--- config.mk ---
export PLATFORM = asap7
export DESIGN_NAME = hazard_control_unit_flat
export DESIGN_NICKNAME = d
export VERILOG_FILES = /design/src/rtl/hazard_control_unit_pkg.sv /design/src/rtl/hazard_control_unit_if.sv /design/src/rtl/hazard_control_unit_stall_counter.sv /design/src/rtl/hazard_control_unit.sv /design/src/flat_wrapper.sv
export SDC_FILE = /design/constraint.sdc
export NUM_CORES = 1
export LEC_CHECK = 0
export ABC_AREA = 1
export BUFFER_PORTS_ARGS = -buffer_cell BUFx2_ASAP7_75t_R
export CAP_MARGIN = 25
export CELL_PAD_IN_SITES_DETAIL_PLACEMENT = 1
export CELL_PAD_IN_SITES_GLOBAL_PLACEMENT = 2
export CORE_ASPECT_RATIO = 1.4
export CORE_MARGIN = 0.5
export CORE_UTILIZATION = 30
export CORNER = TC
export DETAILED_ROUTE_END_ITERATION = 6
export PLACE_DENSITY_LB_ADDON = 0.1
export SYNTH_ARGS = -nofsm -noshare
export SYNTH_HDL_FRONTEND = slang
export SYNTH_HIERARCHICAL = 1
export SYNTH_MINIMUM_KEEP_SIZE = 0
export SYNTH_SLANG_ARGS = --single-unit
--- constraint.sdc ---
# times in ps, capacitances in fF
create_clock -name CLK -period 370 [get_ports CLK]
set_input_delay 18.5 -clock CLK [delete_from_list [all_inputs] [get_ports CLK]]
set_output_delay 18.5 -clock CLK [all_outputs]
set_load 5 [all_outputs]
--- src/rtl/hazard_control_unit_pkg.sv ---
// Shared types and constants for the pipeline hazard controller.
// States are plain 3-bit constants so that older modules can compare against them directly.
package hazard_control_unit_pkg;

    localparam int REG_IDX_W = 5;
    localparam int STALL_CNT_W = 32;

    typedef logic [2:0] hazard_state_t;

    localparam hazard_state_t RUN    = 3'd0;
    localparam hazard_state_t DWAIT  = 3'd1;
    localparam hazard_state_t LSTALL = 3'd2;
    localparam hazard_state_t FLUSH  = 3'd3;
    localparam hazard_state_t HALTED = 3'd4;

endpackage

--- src/rtl/hazard_control_unit_if.sv ---
// Bundle between the pipeline datapath (master) and the hazard controller (slave).
interface hazard_control_unit_if
    import hazard_control_unit_pkg::*;
#(
    parameter int REG_W = REG_IDX_W,
    parameter int CNT_W = STALL_CNT_W
);
    logic             ihit;
    logic             dhit;
    logic             dmemREN_mem;
    logic             dmemWEN_mem;
    logic             memToReg_ex;
    logic [REG_W-1:0] regOut_ex;
    logic [REG_W-1:0] Rs_id;
    logic [REG_W-1:0] Rt_id;
    logic             usesRt_id;
    logic             branch_taken_mem;
    logic             jump_id;
    logic             halt_wb;

    logic             pc_en;
    logic             ifid_en;
    logic             ifid_flush;
    logic             idex_en;
    logic             idex_flush;
    logic             exmem_en;
    logic             exmem_flush;
    logic             memwb_en;
    logic             halted;
    logic [CNT_W-1:0] stall_count;

    modport master (
        output ihit, dhit, dmemREN_mem, dmemWEN_mem, memToReg_ex, regOut_ex,
               Rs_id, Rt_id, usesRt_id, branch_taken_mem, jump_id, halt_wb,
        input  pc_en, ifid_en, ifid_flush, idex_en, idex_flush, exmem_en,
               exmem_flush, memwb_en, halted, stall_count
    );

    modport slave (
        input  ihit, dhit, dmemREN_mem, dmemWEN_mem, memToReg_ex, regOut_ex,
               Rs_id, Rt_id, usesRt_id, branch_taken_mem, jump_id, halt_wb,
        output pc_en, ifid_en, ifid_flush, idex_en, idex_flush, exmem_en,
               exmem_flush, memwb_en, halted, stall_count
    );

endinterface

--- src/rtl/hazard_control_unit_stall_counter.sv ---
// Saturating event counter: counts enabled cycles and sticks at all-ones.
module stall_counter #(
    parameter int CNT_W = 32
) (
    input  logic             CLK,
    input  logic             nRST,
    input  logic             en,
    output logic [CNT_W-1:0] count
);

    always_ff @(posedge CLK) begin
        if (!nRST) begin
            count <= '0;
        end else if (en && (count != '1)) begin
            count <= count + CNT_W'(1);
        end
    end

endmodule

--- src/rtl/hazard_control_unit.sv ---
// Stall/flush controller for the 5-stage pipeline: resolves halt, memory wait,
// taken branch, load-use and jump/fetch-miss hazards in strict priority order.
module hazard_control_unit
    import hazard_control_unit_pkg::*;
#(
    parameter int CNT_W = STALL_CNT_W,
    parameter int REG_W = REG_IDX_W
) (
    input logic                  CLK,
    input logic                  nRST,
    hazard_control_unit_if.slave hz
);

    hazard_state_t    state;
    hazard_state_t    next_state;
    logic [REG_W-1:0] dest_ex;
    logic             dwait;
    logic             load_use;

    assign dest_ex  = hz.regOut_ex;
    assign dwait    = (hz.dmemREN_mem | hz.dmemWEN_mem) & ~hz.dhit;
    assign load_use = hz.memToReg_ex && (dest_ex != '0) &&
                      ((hz.Rs_id == dest_ex) || (hz.usesRt_id && (hz.Rt_id == dest_ex)));

    // Hazards are re-evaluated every cycle; the state only remembers which one won.
    always_comb begin
        next_state     = RUN;
        hz.pc_en       = 1'b1;
        hz.ifid_en     = 1'b1;
        hz.ifid_flush  = 1'b0;
        hz.idex_en     = 1'b1;
        hz.idex_flush  = 1'b0;
        hz.exmem_en    = 1'b1;
        hz.exmem_flush = 1'b0;
        hz.memwb_en    = 1'b1;

        if ((state == HALTED) || hz.halt_wb) begin
            next_state  = HALTED;
            hz.pc_en    = 1'b0;
            hz.ifid_en  = 1'b0;
            hz.idex_en  = 1'b0;
            hz.exmem_en = 1'b0;
            hz.memwb_en = 1'b0;
        end else if (dwait) begin
            next_state  = DWAIT;
            hz.pc_en    = 1'b0;
            hz.ifid_en  = 1'b0;
            hz.idex_en  = 1'b0;
            hz.exmem_en = 1'b0;
            hz.memwb_en = 1'b0;
        end else if (hz.branch_taken_mem) begin
            // Squashes everything younger than MEM, including any load-use pair.
            next_state     = FLUSH;
            hz.ifid_flush  = 1'b1;
            hz.idex_flush  = 1'b1;
            hz.exmem_flush = 1'b1;
        end else if (load_use) begin
            next_state    = LSTALL;
            hz.pc_en      = 1'b0;
            hz.ifid_en    = 1'b0;
            hz.idex_flush = 1'b1;
        end else if (hz.jump_id) begin
            hz.ifid_flush = 1'b1;
        end else if (!hz.ihit) begin
            hz.pc_en      = 1'b0;
            hz.ifid_flush = 1'b1;
        end
    end

    always_ff @(posedge CLK) begin
        if (!nRST) begin
            state <= RUN;
        end else begin
            state <= next_state;
        end
    end

    assign hz.halted = (state == HALTED);

    stall_counter #(
        .CNT_W (CNT_W)
    ) u_stall_counter (
        .CLK   (CLK),
        .nRST  (nRST),
        .en    (!hz.pc_en && (state != HALTED)),
        .count (hz.stall_count)
    );

endmodule

--- src/flat_wrapper.sv ---
// flat-port wrapper written by rule: the top's interface ports become plain ports
module hazard_control_unit_flat import hazard_control_unit_pkg::*;
#(
    parameter int CNT_W = STALL_CNT_W,
    parameter int REG_W = REG_IDX_W
)
  (CLK, nRST, hz_ihit, hz_dhit, hz_dmemREN_mem, hz_dmemWEN_mem, hz_memToReg_ex, hz_regOut_ex, hz_Rs_id, hz_Rt_id, hz_usesRt_id, hz_branch_taken_mem, hz_jump_id, hz_halt_wb, hz_pc_en, hz_ifid_en, hz_ifid_flush, hz_idex_en, hz_idex_flush, hz_exmem_en, hz_exmem_flush, hz_memwb_en, hz_halted, hz_stall_count);
  hazard_control_unit_if #(.REG_W(REG_W), .CNT_W(CNT_W)) hz_i ();
  input logic CLK;
  input logic nRST;
  input wire logic [$bits(hz_i.ihit)-1:0] hz_ihit;
  input wire logic [$bits(hz_i.dhit)-1:0] hz_dhit;
  input wire logic [$bits(hz_i.dmemREN_mem)-1:0] hz_dmemREN_mem;
  input wire logic [$bits(hz_i.dmemWEN_mem)-1:0] hz_dmemWEN_mem;
  input wire logic [$bits(hz_i.memToReg_ex)-1:0] hz_memToReg_ex;
  input wire logic [$bits(hz_i.regOut_ex)-1:0] hz_regOut_ex;
  input wire logic [$bits(hz_i.Rs_id)-1:0] hz_Rs_id;
  input wire logic [$bits(hz_i.Rt_id)-1:0] hz_Rt_id;
  input wire logic [$bits(hz_i.usesRt_id)-1:0] hz_usesRt_id;
  input wire logic [$bits(hz_i.branch_taken_mem)-1:0] hz_branch_taken_mem;
  input wire logic [$bits(hz_i.jump_id)-1:0] hz_jump_id;
  input wire logic [$bits(hz_i.halt_wb)-1:0] hz_halt_wb;
  output wire logic [$bits(hz_i.pc_en)-1:0] hz_pc_en;
  output wire logic [$bits(hz_i.ifid_en)-1:0] hz_ifid_en;
  output wire logic [$bits(hz_i.ifid_flush)-1:0] hz_ifid_flush;
  output wire logic [$bits(hz_i.idex_en)-1:0] hz_idex_en;
  output wire logic [$bits(hz_i.idex_flush)-1:0] hz_idex_flush;
  output wire logic [$bits(hz_i.exmem_en)-1:0] hz_exmem_en;
  output wire logic [$bits(hz_i.exmem_flush)-1:0] hz_exmem_flush;
  output wire logic [$bits(hz_i.memwb_en)-1:0] hz_memwb_en;
  output wire logic [$bits(hz_i.halted)-1:0] hz_halted;
  output wire logic [$bits(hz_i.stall_count)-1:0] hz_stall_count;
  assign hz_i.ihit = hz_ihit;
  assign hz_i.dhit = hz_dhit;
  assign hz_i.dmemREN_mem = hz_dmemREN_mem;
  assign hz_i.dmemWEN_mem = hz_dmemWEN_mem;
  assign hz_i.memToReg_ex = hz_memToReg_ex;
  assign hz_i.regOut_ex = hz_regOut_ex;
  assign hz_i.Rs_id = hz_Rs_id;
  assign hz_i.Rt_id = hz_Rt_id;
  assign hz_i.usesRt_id = hz_usesRt_id;
  assign hz_i.branch_taken_mem = hz_branch_taken_mem;
  assign hz_i.jump_id = hz_jump_id;
  assign hz_i.halt_wb = hz_halt_wb;
  assign hz_pc_en = hz_i.pc_en;
  assign hz_ifid_en = hz_i.ifid_en;
  assign hz_ifid_flush = hz_i.ifid_flush;
  assign hz_idex_en = hz_i.idex_en;
  assign hz_idex_flush = hz_i.idex_flush;
  assign hz_exmem_en = hz_i.exmem_en;
  assign hz_exmem_flush = hz_i.exmem_flush;
  assign hz_memwb_en = hz_i.memwb_en;
  assign hz_halted = hz_i.halted;
  assign hz_stall_count = hz_i.stall_count;
  hazard_control_unit #(.CNT_W(CNT_W), .REG_W(REG_W)) u_core (.CLK(CLK), .nRST(nRST), .hz(hz_i));
endmodule
==> results.cfg, run 1 <==
[outcome]
run_status = finished clean

[sta]
finalClockSkew_ps = 3.20
finalCritPeriodShare = 0.911
slew_headroom = 0.449
tightest_slew_ps = 176
rsz0062_at_grt = false
setup_tns_ps = 0
fin_crit_ps = 337
hold_violations = 0
max_freq_ghz = 2.97
slew_violations = 0
finalSetupViolCount = 0

[hold_path]
min_path_type = primary input to flop
hold-path-endpoint = u_core/state[2]$_SDFF_PN0_
holdPathStages = 3
worstHoldStart = hz_halt_wb

[synthesis]
yosysWarnings = 34
netlist.area_leader.share = 0.241
synth_most_common_cell = NOR2x1
synth_top_area_cell = DFFHQNx1
netlist_top_cells_count = NOR2x1, NAND2x1, INVx1, DFFHQNx1, AOI21x1
netlist_area_sq_um = 42.3
synth_seq_cells = 35
synth_area_leaders = DFFHQNx1, NOR2x1, NAND2x1
synth_flop_cell = DFFHQNx1
synthCells = 377
synth_fp_nets = 403
ys_types = 29
seq_area_frac_synth = 0.241
synth_area_per_cell_sq_um = 0.112
async_reset_ff_frac = 0

[route]
via_per_inst = 5.61
routed_wire_length_per_instance_um = 1.86
drt_iter0_markers = 51
final_antenna_net_count = 0
wl_um = 1030
drc_errors = 0
vias = 3094
dr.pass1.iters = 2

[critical_path]
worstSetupStartpointType = flop
rr_startpoint = u_core/u_stall_counter/count[0]$_SDFFE_PN0P_
critPathTopFamily = simple AND/OR/NAND/NOR gates
critPathKind = flop to flop
crit_buf_inv = 1
cp-end-kind = flop
crit_fanout = 8
cp_cell_sequence = NOR2x2, NAND2x2, NOR2x2, NAND2x2, NOR2x1, BUFx3, OAI21x1, NAND2x1, NOR2x1
rr_endpoint = u_core/u_stall_counter/count[25]$_SDFFE_PN0P_
cpPeakStageDelay_ps = 79
cp.required_ps = 415
critPathSlowestCell = DFFHQNx1
crit_arrival_ps = 382
reg2reg_slack_ps = 33
worstRegToRegCells = 9

[floorplanning]
io_pins = 67
die_w_um = 11.0
dieArea_sq_um = 166
core.rowCount = 51
start_util = 0.308
dieHeight_um = 15.1
core_sq_um = 138

[clock_network]
htree_levels = 2
cts.path.max_buffers = 2
cts.clk_slew.worst_paths_ps = 24
clk-insertion-delay-late_ps = 56
cts_setup_buffers = 0
cts_tree = built
cts.sinks = 35
cts_buffers = 5
postCtsResizedCells = 0
root_buffer = BUFx4

[power]
finalPower_uw = 273
cellPowerDensity_mw_per_mm2 = 5350
p_leak_uw = 0.0416
ir_drop_mv = 1.62

[global_routing]
overflow = 0
grt_max_degree = 22
grt_pass1_wl_um = 1620
grtUsageTotal = 0.0789
grt_pass1_vias = 3312

[layout]
areaGrowthSynthToFinish_pct = 20.4
final_core_util = 0.371
multiInputGateArea_sq_um = 28.7
final-seq-area_sq_um = 10.2
nNetsFinal = 475
diodes = 0
fillers = 921
drive_above_1_share = 0.304

[placement]
routabilityCongestion = 0.560
dp_hpwl_um = 872
portBuffers = 66

[flow_run]
drv_cap = 0
==> flip-flops by register name, summed over array words and instances, names as in the netlist <==
name	flops
u_core/state	3
u_core/u_stall_counter/count	32
==> cells in the final DEF (no fill, tap or decap), drive strengths merged <==
cell    instances
AND2           18
INV            48
AO21            8
NOR3           10
OAI21          24
AOI21          28
NAND2          63
DFFHQN         35
AND3            4
XNOR2           1
OR3             5
XOR2           11
BUF            86
OA21           13
AND4            3
OA211           1
NAND3           4
OR2             2
NOR2           86
==> final cells by class <==
| class | count | area share |
|---|---|---|
| multi-input cells | 281 | 0.563 |
| flip-flops and latches | 35 | 0.200 |
| repair buffers | 78 | 0.114 |
| well taps | 102 | 0.0583 |
| inverters | 48 | 0.0418 |
| clock buffers | 8 | 0.0220 |
==> what timing repair did <==
item	in CTS	in global routing
endpoints found under the hold margin	3	0
endpoints found under the setup margin	0	0
hold buffers	2	0
==> worst reg2reg max path, stage by stage, from the launching register on <==
cell and delay, ps:
DFFHQNx1 79, NOR2x2 34, NAND2x2 37, NOR2x2 31
NAND2x2 29, NOR2x1 32, BUFx3 39, OAI21x1 20
NAND2x1 12, NOR2x1 12
==> report_power, final <==
part	leakage [uW]	switching (uW)	internal (uW)	total (uW)
Sequential	0.00770	3.14	114	118
Combinational	0.0323	33.1	22.4	55.5
Clock	0.00152	41.2	58.2	99.5
Total	0.0416	77.5	195	273
==> routing by layer <==
| layer | track usage | up-vias | wire, um |
|---|---|---|---|
| M1 | - | 1315 | - |
| M2 | 0.147 | 1655 | 381 |
| M3 | 0.189 | 101 | 578 |
| M4 | 0.0186 | 23 | 41 |
| M5 | 0.0213 | 0 | 23 |
| M6 | 0 | 0 | 0 |
| M7 | 0 | - | 0 |
==> worst max path at each step <==
stage / startpoint / endpoint / slack (ps) / cells past startpoint
final: u_core/u_stall_counter/count[0]$_SDFFE_PN0P_ / u_core/u_stall_counter/count[25]$_SDFFE_PN0P_ / 33 / 9
after global routing: u_core/u_stall_counter/count[0]$_SDFFE_PN0P_ / u_core/u_stall_counter/count[31]$_SDFFE_PN0P_ / 16 / 9
after CTS: u_core/u_stall_counter/count[0]$_SDFFE_PN0P_ / u_core/u_stall_counter/count[25]$_SDFFE_PN0P_ / 32 / 9
after detailed placement: hz_regOut_ex[1] / u_core/u_stall_counter/count[24]$_SDFFE_PN0P_ / 29 / 12
after global placement: hz_regOut_ex[1] / u_core/u_stall_counter/count[24]$_SDFFE_PN0P_ / 33 / 12
after floorplan: u_core/state[2]$_SDFF_PN0_ / u_core/u_stall_counter/count[0]$_SDFFE_PN0P_ / 24 / 11
==> cells by family after synthesis <==
kind of cell    share of synthesized area
simple gates                        0.438
compound gates                      0.194
buf+inv                            0.0806
flops                               0.241
xor+xnor                           0.0465
==> through the flow <==
step	instance area (sq um)	hold WS (ps)	worst slack, ps	cells
after floorplan	42.3	21.6	24.0	377
after global routing	51.0	1.61	16.2	552
final	51.0	3.81	32.8	552
after global placement	49.7	50.3	32.8	542
after detailed placement	49.7	50.3	29.3	542
after CTS	51.0	1.63	31.8	552
Power figures use the tool's default switching activity.
==> run 2: changes to the inputs <==
--- a/config.mk
+++ b/config.mk
@@ -6,5 +6,4 @@
 export NUM_CORES = 1
 export LEC_CHECK = 0
-export ABC_AREA = 1
 export BUFFER_PORTS_ARGS = -buffer_cell BUFx2_ASAP7_75t_R
 export CAP_MARGIN = 25
@@ -17,4 +16,5 @@
 export DETAILED_ROUTE_END_ITERATION = 6
 export PLACE_DENSITY_LB_ADDON = 0.1
+export SLEW_MARGIN = 10
 export SYNTH_ARGS = -nofsm -noshare
 export SYNTH_HDL_FRONTEND = slang
==> constraint.sdc (replaced) <==
# times in ps, capacitances in fF
create_clock -name CLK -period 370 [get_ports CLK]
set_input_delay 18.5 -clock CLK [delete_from_list [all_inputs] [get_ports CLK]]
set_output_delay 18.5 -clock CLK [all_outputs]
set_load 0.5 [all_outputs]
==> results.cfg, run 2 <==
[route]
via_per_inst = 6.16
dr.pass1.iters = 4
final_antenna_net_count = 0
wl_um = 818
vias = 2662
routed_wire_length_per_instance_um = 1.89
drt_iter0_markers = 44
drc_errors = 0

[clock_network]
htree_levels = 2
cts.sinks = 35
root_buffer = BUFx4
clk-insertion-delay-late_ps = 56
cts_tree = built
postCtsResizedCells = 0
cts.clk_slew.worst_paths_ps = 20
cts.path.max_buffers = 2
cts_hold_buffers = 1
cts_setup_buffers = 0
cts_buffers = 5

[sta]
fin_crit_ps = 351
hold_violations = 0
slew_violations = 0
tightest_slew_ps = 130
setup_tns_ps = 0
rsz0062_at_grt = false
finalClockSkew_ps = 3.61
slew_headroom = 0.595
max_freq_ghz = 2.85
finalCritPeriodShare = 0.947
finalSetupViolCount = 0

[critical_path]
worstRegToRegCells = 10
crit_arrival_ps = 404
rr_startpoint = u_core/state[2]$_SDFF_PN0_
cp.required_ps = 423
crit_fanout = 9
rr_endpoint = u_core/u_stall_counter/count[21]$_SDFFE_PN0P_
cp-end-kind = flop
reg2reg_slack_ps = 19
critPathKind = flop to flop
worstSetupStartpointType = flop

[global_routing]
grt_pass1_vias = 2691
grt_max_degree = 33
overflow = 0
grt_pass1_wl_um = 1300
grtUsageTotal = 0.0789

[synthesis]
yosysWarnings = 34
synth_area_per_cell_sq_um = 0.126
synth_top_area_cell = DFFHQNx1
netlist_area_sq_um = 33.0
synth_seq_cells = 35
synth_flop_cell = DFFHQNx1
ys_types = 33
synth_area_leaders = DFFHQNx1, AO31x2, OR4x1
seq_area_frac_synth = 0.309
netlist.area_leader.share = 0.309
synthCells = 261
netlist_top_cells_count = INVx1, DFFHQNx1, AND3x1, OR3x1, OR4x1
async_reset_ff_frac = 0
synth_fp_nets = 287
synth_most_common_cell = INVx1

[layout]
fillers = 690
final_cell_mix = BUFx2, INVx1, DFFHQNx1, AND3x1
areaGrowthSynthToFinish_pct = 26.7
nNetsFinal = 367
final_common_cell = BUFx2
diodes = 0
drive_above_1_share = 0.442
top_register = u_core/u_stall_counter/count
largest_reg_flops = 32
fin_area_sq_um = 41.8
top_regs = u_core/u_stall_counter/count (32), u_core/state (3)

[hold_path]
hold-path-endpoint = u_core/state[2]$_SDFF_PN0_
holdPathStages = 3
min_path_type = primary input to flop
worstHoldStart = hz_halt_wb

[floorplanning]
core.rowCount = 45
start_util = 0.308
dieHeight_um = 13.4
die_w_um = 9.86
io_pins = 67
core_sq_um = 107
dieArea_sq_um = 132

[power]
finalPower_uw = 227
cellPowerDensity_mw_per_mm2 = 5430
p_leak_uw = 0.0376
ir_drop_mv = 1.35

[placement]
placed_area_sq_um = 40.8
routabilityCongestion = 0.546
portBuffers = 66
dp_hpwl_um = 646

[flow_run]
drv_cap = 0

[outcome]
run_status = finished clean
## run 2: cell count changes in the layout (fill, tap and decap cells not counted), moves of 8 or more
cell / delta
NOR2x1: -71
NAND2x1: -55
AOI21x1: -23
OAI21x1: -19
OR4x1: +18
AND3x1: +16
OR3x1: +14
OA211x2: +12
AO31x2: +8
XOR2x2: -8
## run 2: stage by stage
step	hold slack, ps	setup slack [ps]	util	cells
after floorplan	21.6	32.1	-	261
after global placement	54.0	28.8	0.381	422
after detailed placement	54.0	23.4	0.381	422
after CTS	0.664	19.2	0.390	431
after global routing	7.62	6.89	0.391	432
final	9.48	19.5	0.391	432
## run 2: per-layer routing
layer	wire length, um	track usage
M7	0	0
M6	0	0
M5	23	0.0259
M4	44	0.0218
M3	437	0.171
M2	312	0.161
## run 2: critical path: stages, from the launching register on
cell      delay [ps]
DFFHQNx1          50
INVx1             10
AND3x1            36
NOR3x2            27
AND2x2            29
AOI21x1           15
INVx1             21
OR3x1             43
OR5x1             56
OA211x2           35
AO21x1            23
## run 2: worst max path at each step
stage | start | to | slack (ps)
after global routing | u_core/state[2]$_SDFF_PN0_ | u_core/u_stall_counter/count[29]$_SDFFE_PN0P_ | 7
final | u_core/state[2]$_SDFF_PN0_ | u_core/u_stall_counter/count[21]$_SDFFE_PN0P_ | 19
after floorplan | u_core/state[2]$_SDFF_PN0_ | u_core/u_stall_counter/count[21]$_SDFFE_PN0P_ | 32
after CTS | u_core/state[2]$_SDFF_PN0_ | u_core/u_stall_counter/count[21]$_SDFFE_PN0P_ | 19
after detailed placement | u_core/state[2]$_SDFF_PN0_ | u_core/u_stall_counter/count[21]$_SDFFE_PN0P_ | 23
after global placement | hz_regOut_ex[0] | u_core/u_stall_counter/count[28]$_SDFFE_PN0P_ | 29
## run 2: area by class of cell
cell class / instances / area (sq um) / area share
Clock buffer: 8 / 0.860 / 0.0206
Inverter: 39 / 1.71 / 0.0408
Sequential cell: 35 / 10.2 / 0.244
Multi-Input combinational cell: 177 / 20.1 / 0.482
Tap cell: 90 / 2.62 / 0.0628
Timing Repair Buffer: 83 / 6.27 / 0.150
## run 2: where the power goes
group / switching, uW / internal (uW) / total (uW)
logic: 16.0 / 16.9 / 32.9
registers: 1.40 / 113 / 115
clock network: 38.4 / 41.0 / 79.4
## run 2: logic make-up (layout without fill, tap and decap cells)
kind of cell              count (synthesis)  in the layout  share of synthesized area
buffers and inverters                    49            130                     0.0805
xor gates and xnor gates                 10             10                     0.0504
DFF                                      35             35                      0.309
and+or+nand+nor                         110            110                      0.335
AOI/OAI and AO/OA                        57             57                      0.225
==> run 3: changes to the inputs <==
BUFFER_PORTS_ARGS = not set   (was -buffer_cell BUFx2_ASAP7_75t_R)
DONT_BUFFER_PORTS = 1   (was not set)
==> results.cfg, run 3 (synthesis gave the netlist of run 2 again) <==
[layout]
largest_reg_flops = 32
diodes = 0
final_common_cell = INVx1
areaGrowthSynthToFinish_pct = 12.7
nNetsFinal = 304
top_regs = u_core/u_stall_counter/count (32), u_core/state (3)
top_register = u_core/u_stall_counter/count
drive_above_1_share = 0.315
fin_area_sq_um = 37.2
final_cell_mix = INVx1, DFFHQNx1, AND3x1, OR3x1, OR4x1

[route]
drc_errors = 0
routed_wire_length_per_instance_um = 2.28
vias = 2420
wl_um = 842
drt_iter0_markers = 63
dr.pass1.iters = 3
via_per_inst = 6.56
final_antenna_net_count = 0

[sta]
finalSetupViolCount = 0
slew_headroom = 0.621
hold_violations = 0
finalClockSkew_ps = 2.95
rsz0062_at_grt = false
tightest_slew_ps = 121
setup_slack_ps = 20.9
fin_crit_ps = 349
finalCritPeriodShare = 0.944
max_freq_ghz = 2.86
setup_tns_ps = 0
slew_violations = 0

[critical_path]
worstSetupStartpointType = flop
critPathLaunch = u_core/state[2]$_SDFF_PN0_
reg2reg_slack_ps = 21
path_depth = 10
critPathKind = flop to flop
crit_arrival_ps = 402
rr_startpoint = u_core/state[2]$_SDFF_PN0_
cp.required_ps = 423
cpMostUsedCell = INVx1
critPathSlowestCell = OR5x1
crit_buf_inv = 2
cp-end-kind = flop
worstRegToRegCells = 10
critPathTopFamily = simple AND/OR/NAND/NOR gates
cp_cell_sequence = INVx1, AND3x1, NOR3x2, AND2x2, AOI21x1, INVx1, OR3x1, OR5x1, OA211x2, AO21x1
cpPeakStageDelay_ps = 56
crit_fanout = 9
rr_endpoint = u_core/u_stall_counter/count[21]$_SDFFE_PN0P_
endpoint = u_core/u_stall_counter/count[21]$_SDFFE_PN0P_

[floorplanning]
dieArea_sq_um = 132
core.rowCount = 45
dieHeight_um = 13.4
core_sq_um = 107
start_util = 0.308
die_w_um = 9.86
io_pins = 67

[placement]
placed_area_sq_um = 35.9
dp_hpwl_um = 645
portBuffers = 0
dp_slack_ps = 25.4
routabilityCongestion = 0.552

[clock_network]
cts.clk_slew.worst_paths_ps = 21
cts.path.max_buffers = 2
root_buffer = BUFx4
cts_hold_buffers = 7
postCtsResizedCells = 0
clk-insertion-delay-late_ps = 56
cts_buffers = 5
cts_tree = built
htree_levels = 2
cts.sinks = 35
cts_setup_buffers = 0

[global_routing]
grt_max_degree = 33
grtUsageTotal = 0.0789
overflow = 0
grt_pass1_vias = 2432
grt_pass1_wl_um = 1270

[hold_path]
min_path_type = primary input to flop
worstHoldStart = hz_halt_wb

[flow_run]
drv_cap = 0

[outcome]
run_status = finished clean

[power]
cellPowerDensity_mw_per_mm2 = 5760
ir_drop_mv = 1.55
finalPower_uw = 214
p_leak_uw = 0.0312
==> run 3: cell type report <==
| cell class | instances | area [sq um] |
|---|---|---|
| tap | 90 | 2.62 |
| inverter | 39 | 1.71 |
| timing repair buffer | 20 | 1.71 |
| sequential | 35 | 10.2 |
| clock buffer | 8 | 0.816 |
| multi-input combinational | 177 | 20.1 |
| fill | 634 | 69.8 |
==> run 3: power by group <==
part	switching, uW	total, uW	internal [uW]
Combinational	12.7	23.7	11.0
Clock	38.8	75.7	36.9
Sequential	1.36	115	113
==> run 3: how the worst min path moves through the flow <==
stage                                                    end  slack (ps)  depth (start not counted)
2_1_floorplan                     u_core/state[2]$_SDFF_PN0_          22                          1
3_3_place_gp   u_core/u_stall_counter/count[28]$_SDFFE_PN0P_          23                          1
3_5_place_dp   u_core/u_stall_counter/count[30]$_SDFFE_PN0P_          24                          1
4_1_cts                           u_core/state[2]$_SDFF_PN0_           8                          3
5_1_grt                           u_core/state[2]$_SDFF_PN0_           8                          3
6_report                          u_core/state[2]$_SDFF_PN0_           9                          3
==> run 3: through the flow <==
stage | std cells | hold slack, ps | utilization
3_3_place_gp | 354 | 22.9 | 0.335
4_1_cts | 369 | 7.78 | 0.348
5_1_grt | 369 | 7.81 | 0.348
2_1_floorplan | 261 | 21.6 | -
3_5_place_dp | 354 | 24.0 | 0.335
6_report | 369 | 9.46 | 0.348
==> run 3: worst min-delay path, stage by stage <==
cell    delay, ps
BUFx2          20
OA21x2         24
BUFx2          18
==> run 3: layer usage <==
metal / share of wire / vias up / routed length, um / GRT usage
M7: 0 / - / 0 / 0
M6: 0 / 0 / 0 / 0
M5: 0.031 / 0 / 26 / 0.0233
M4: 0.059 / 28 / 50 / 0.0261
M3: 0.53 / 106 / 444 / 0.176
M2: 0.38 / 1331 / 319 / 0.153
M1: - / 955 / - / -
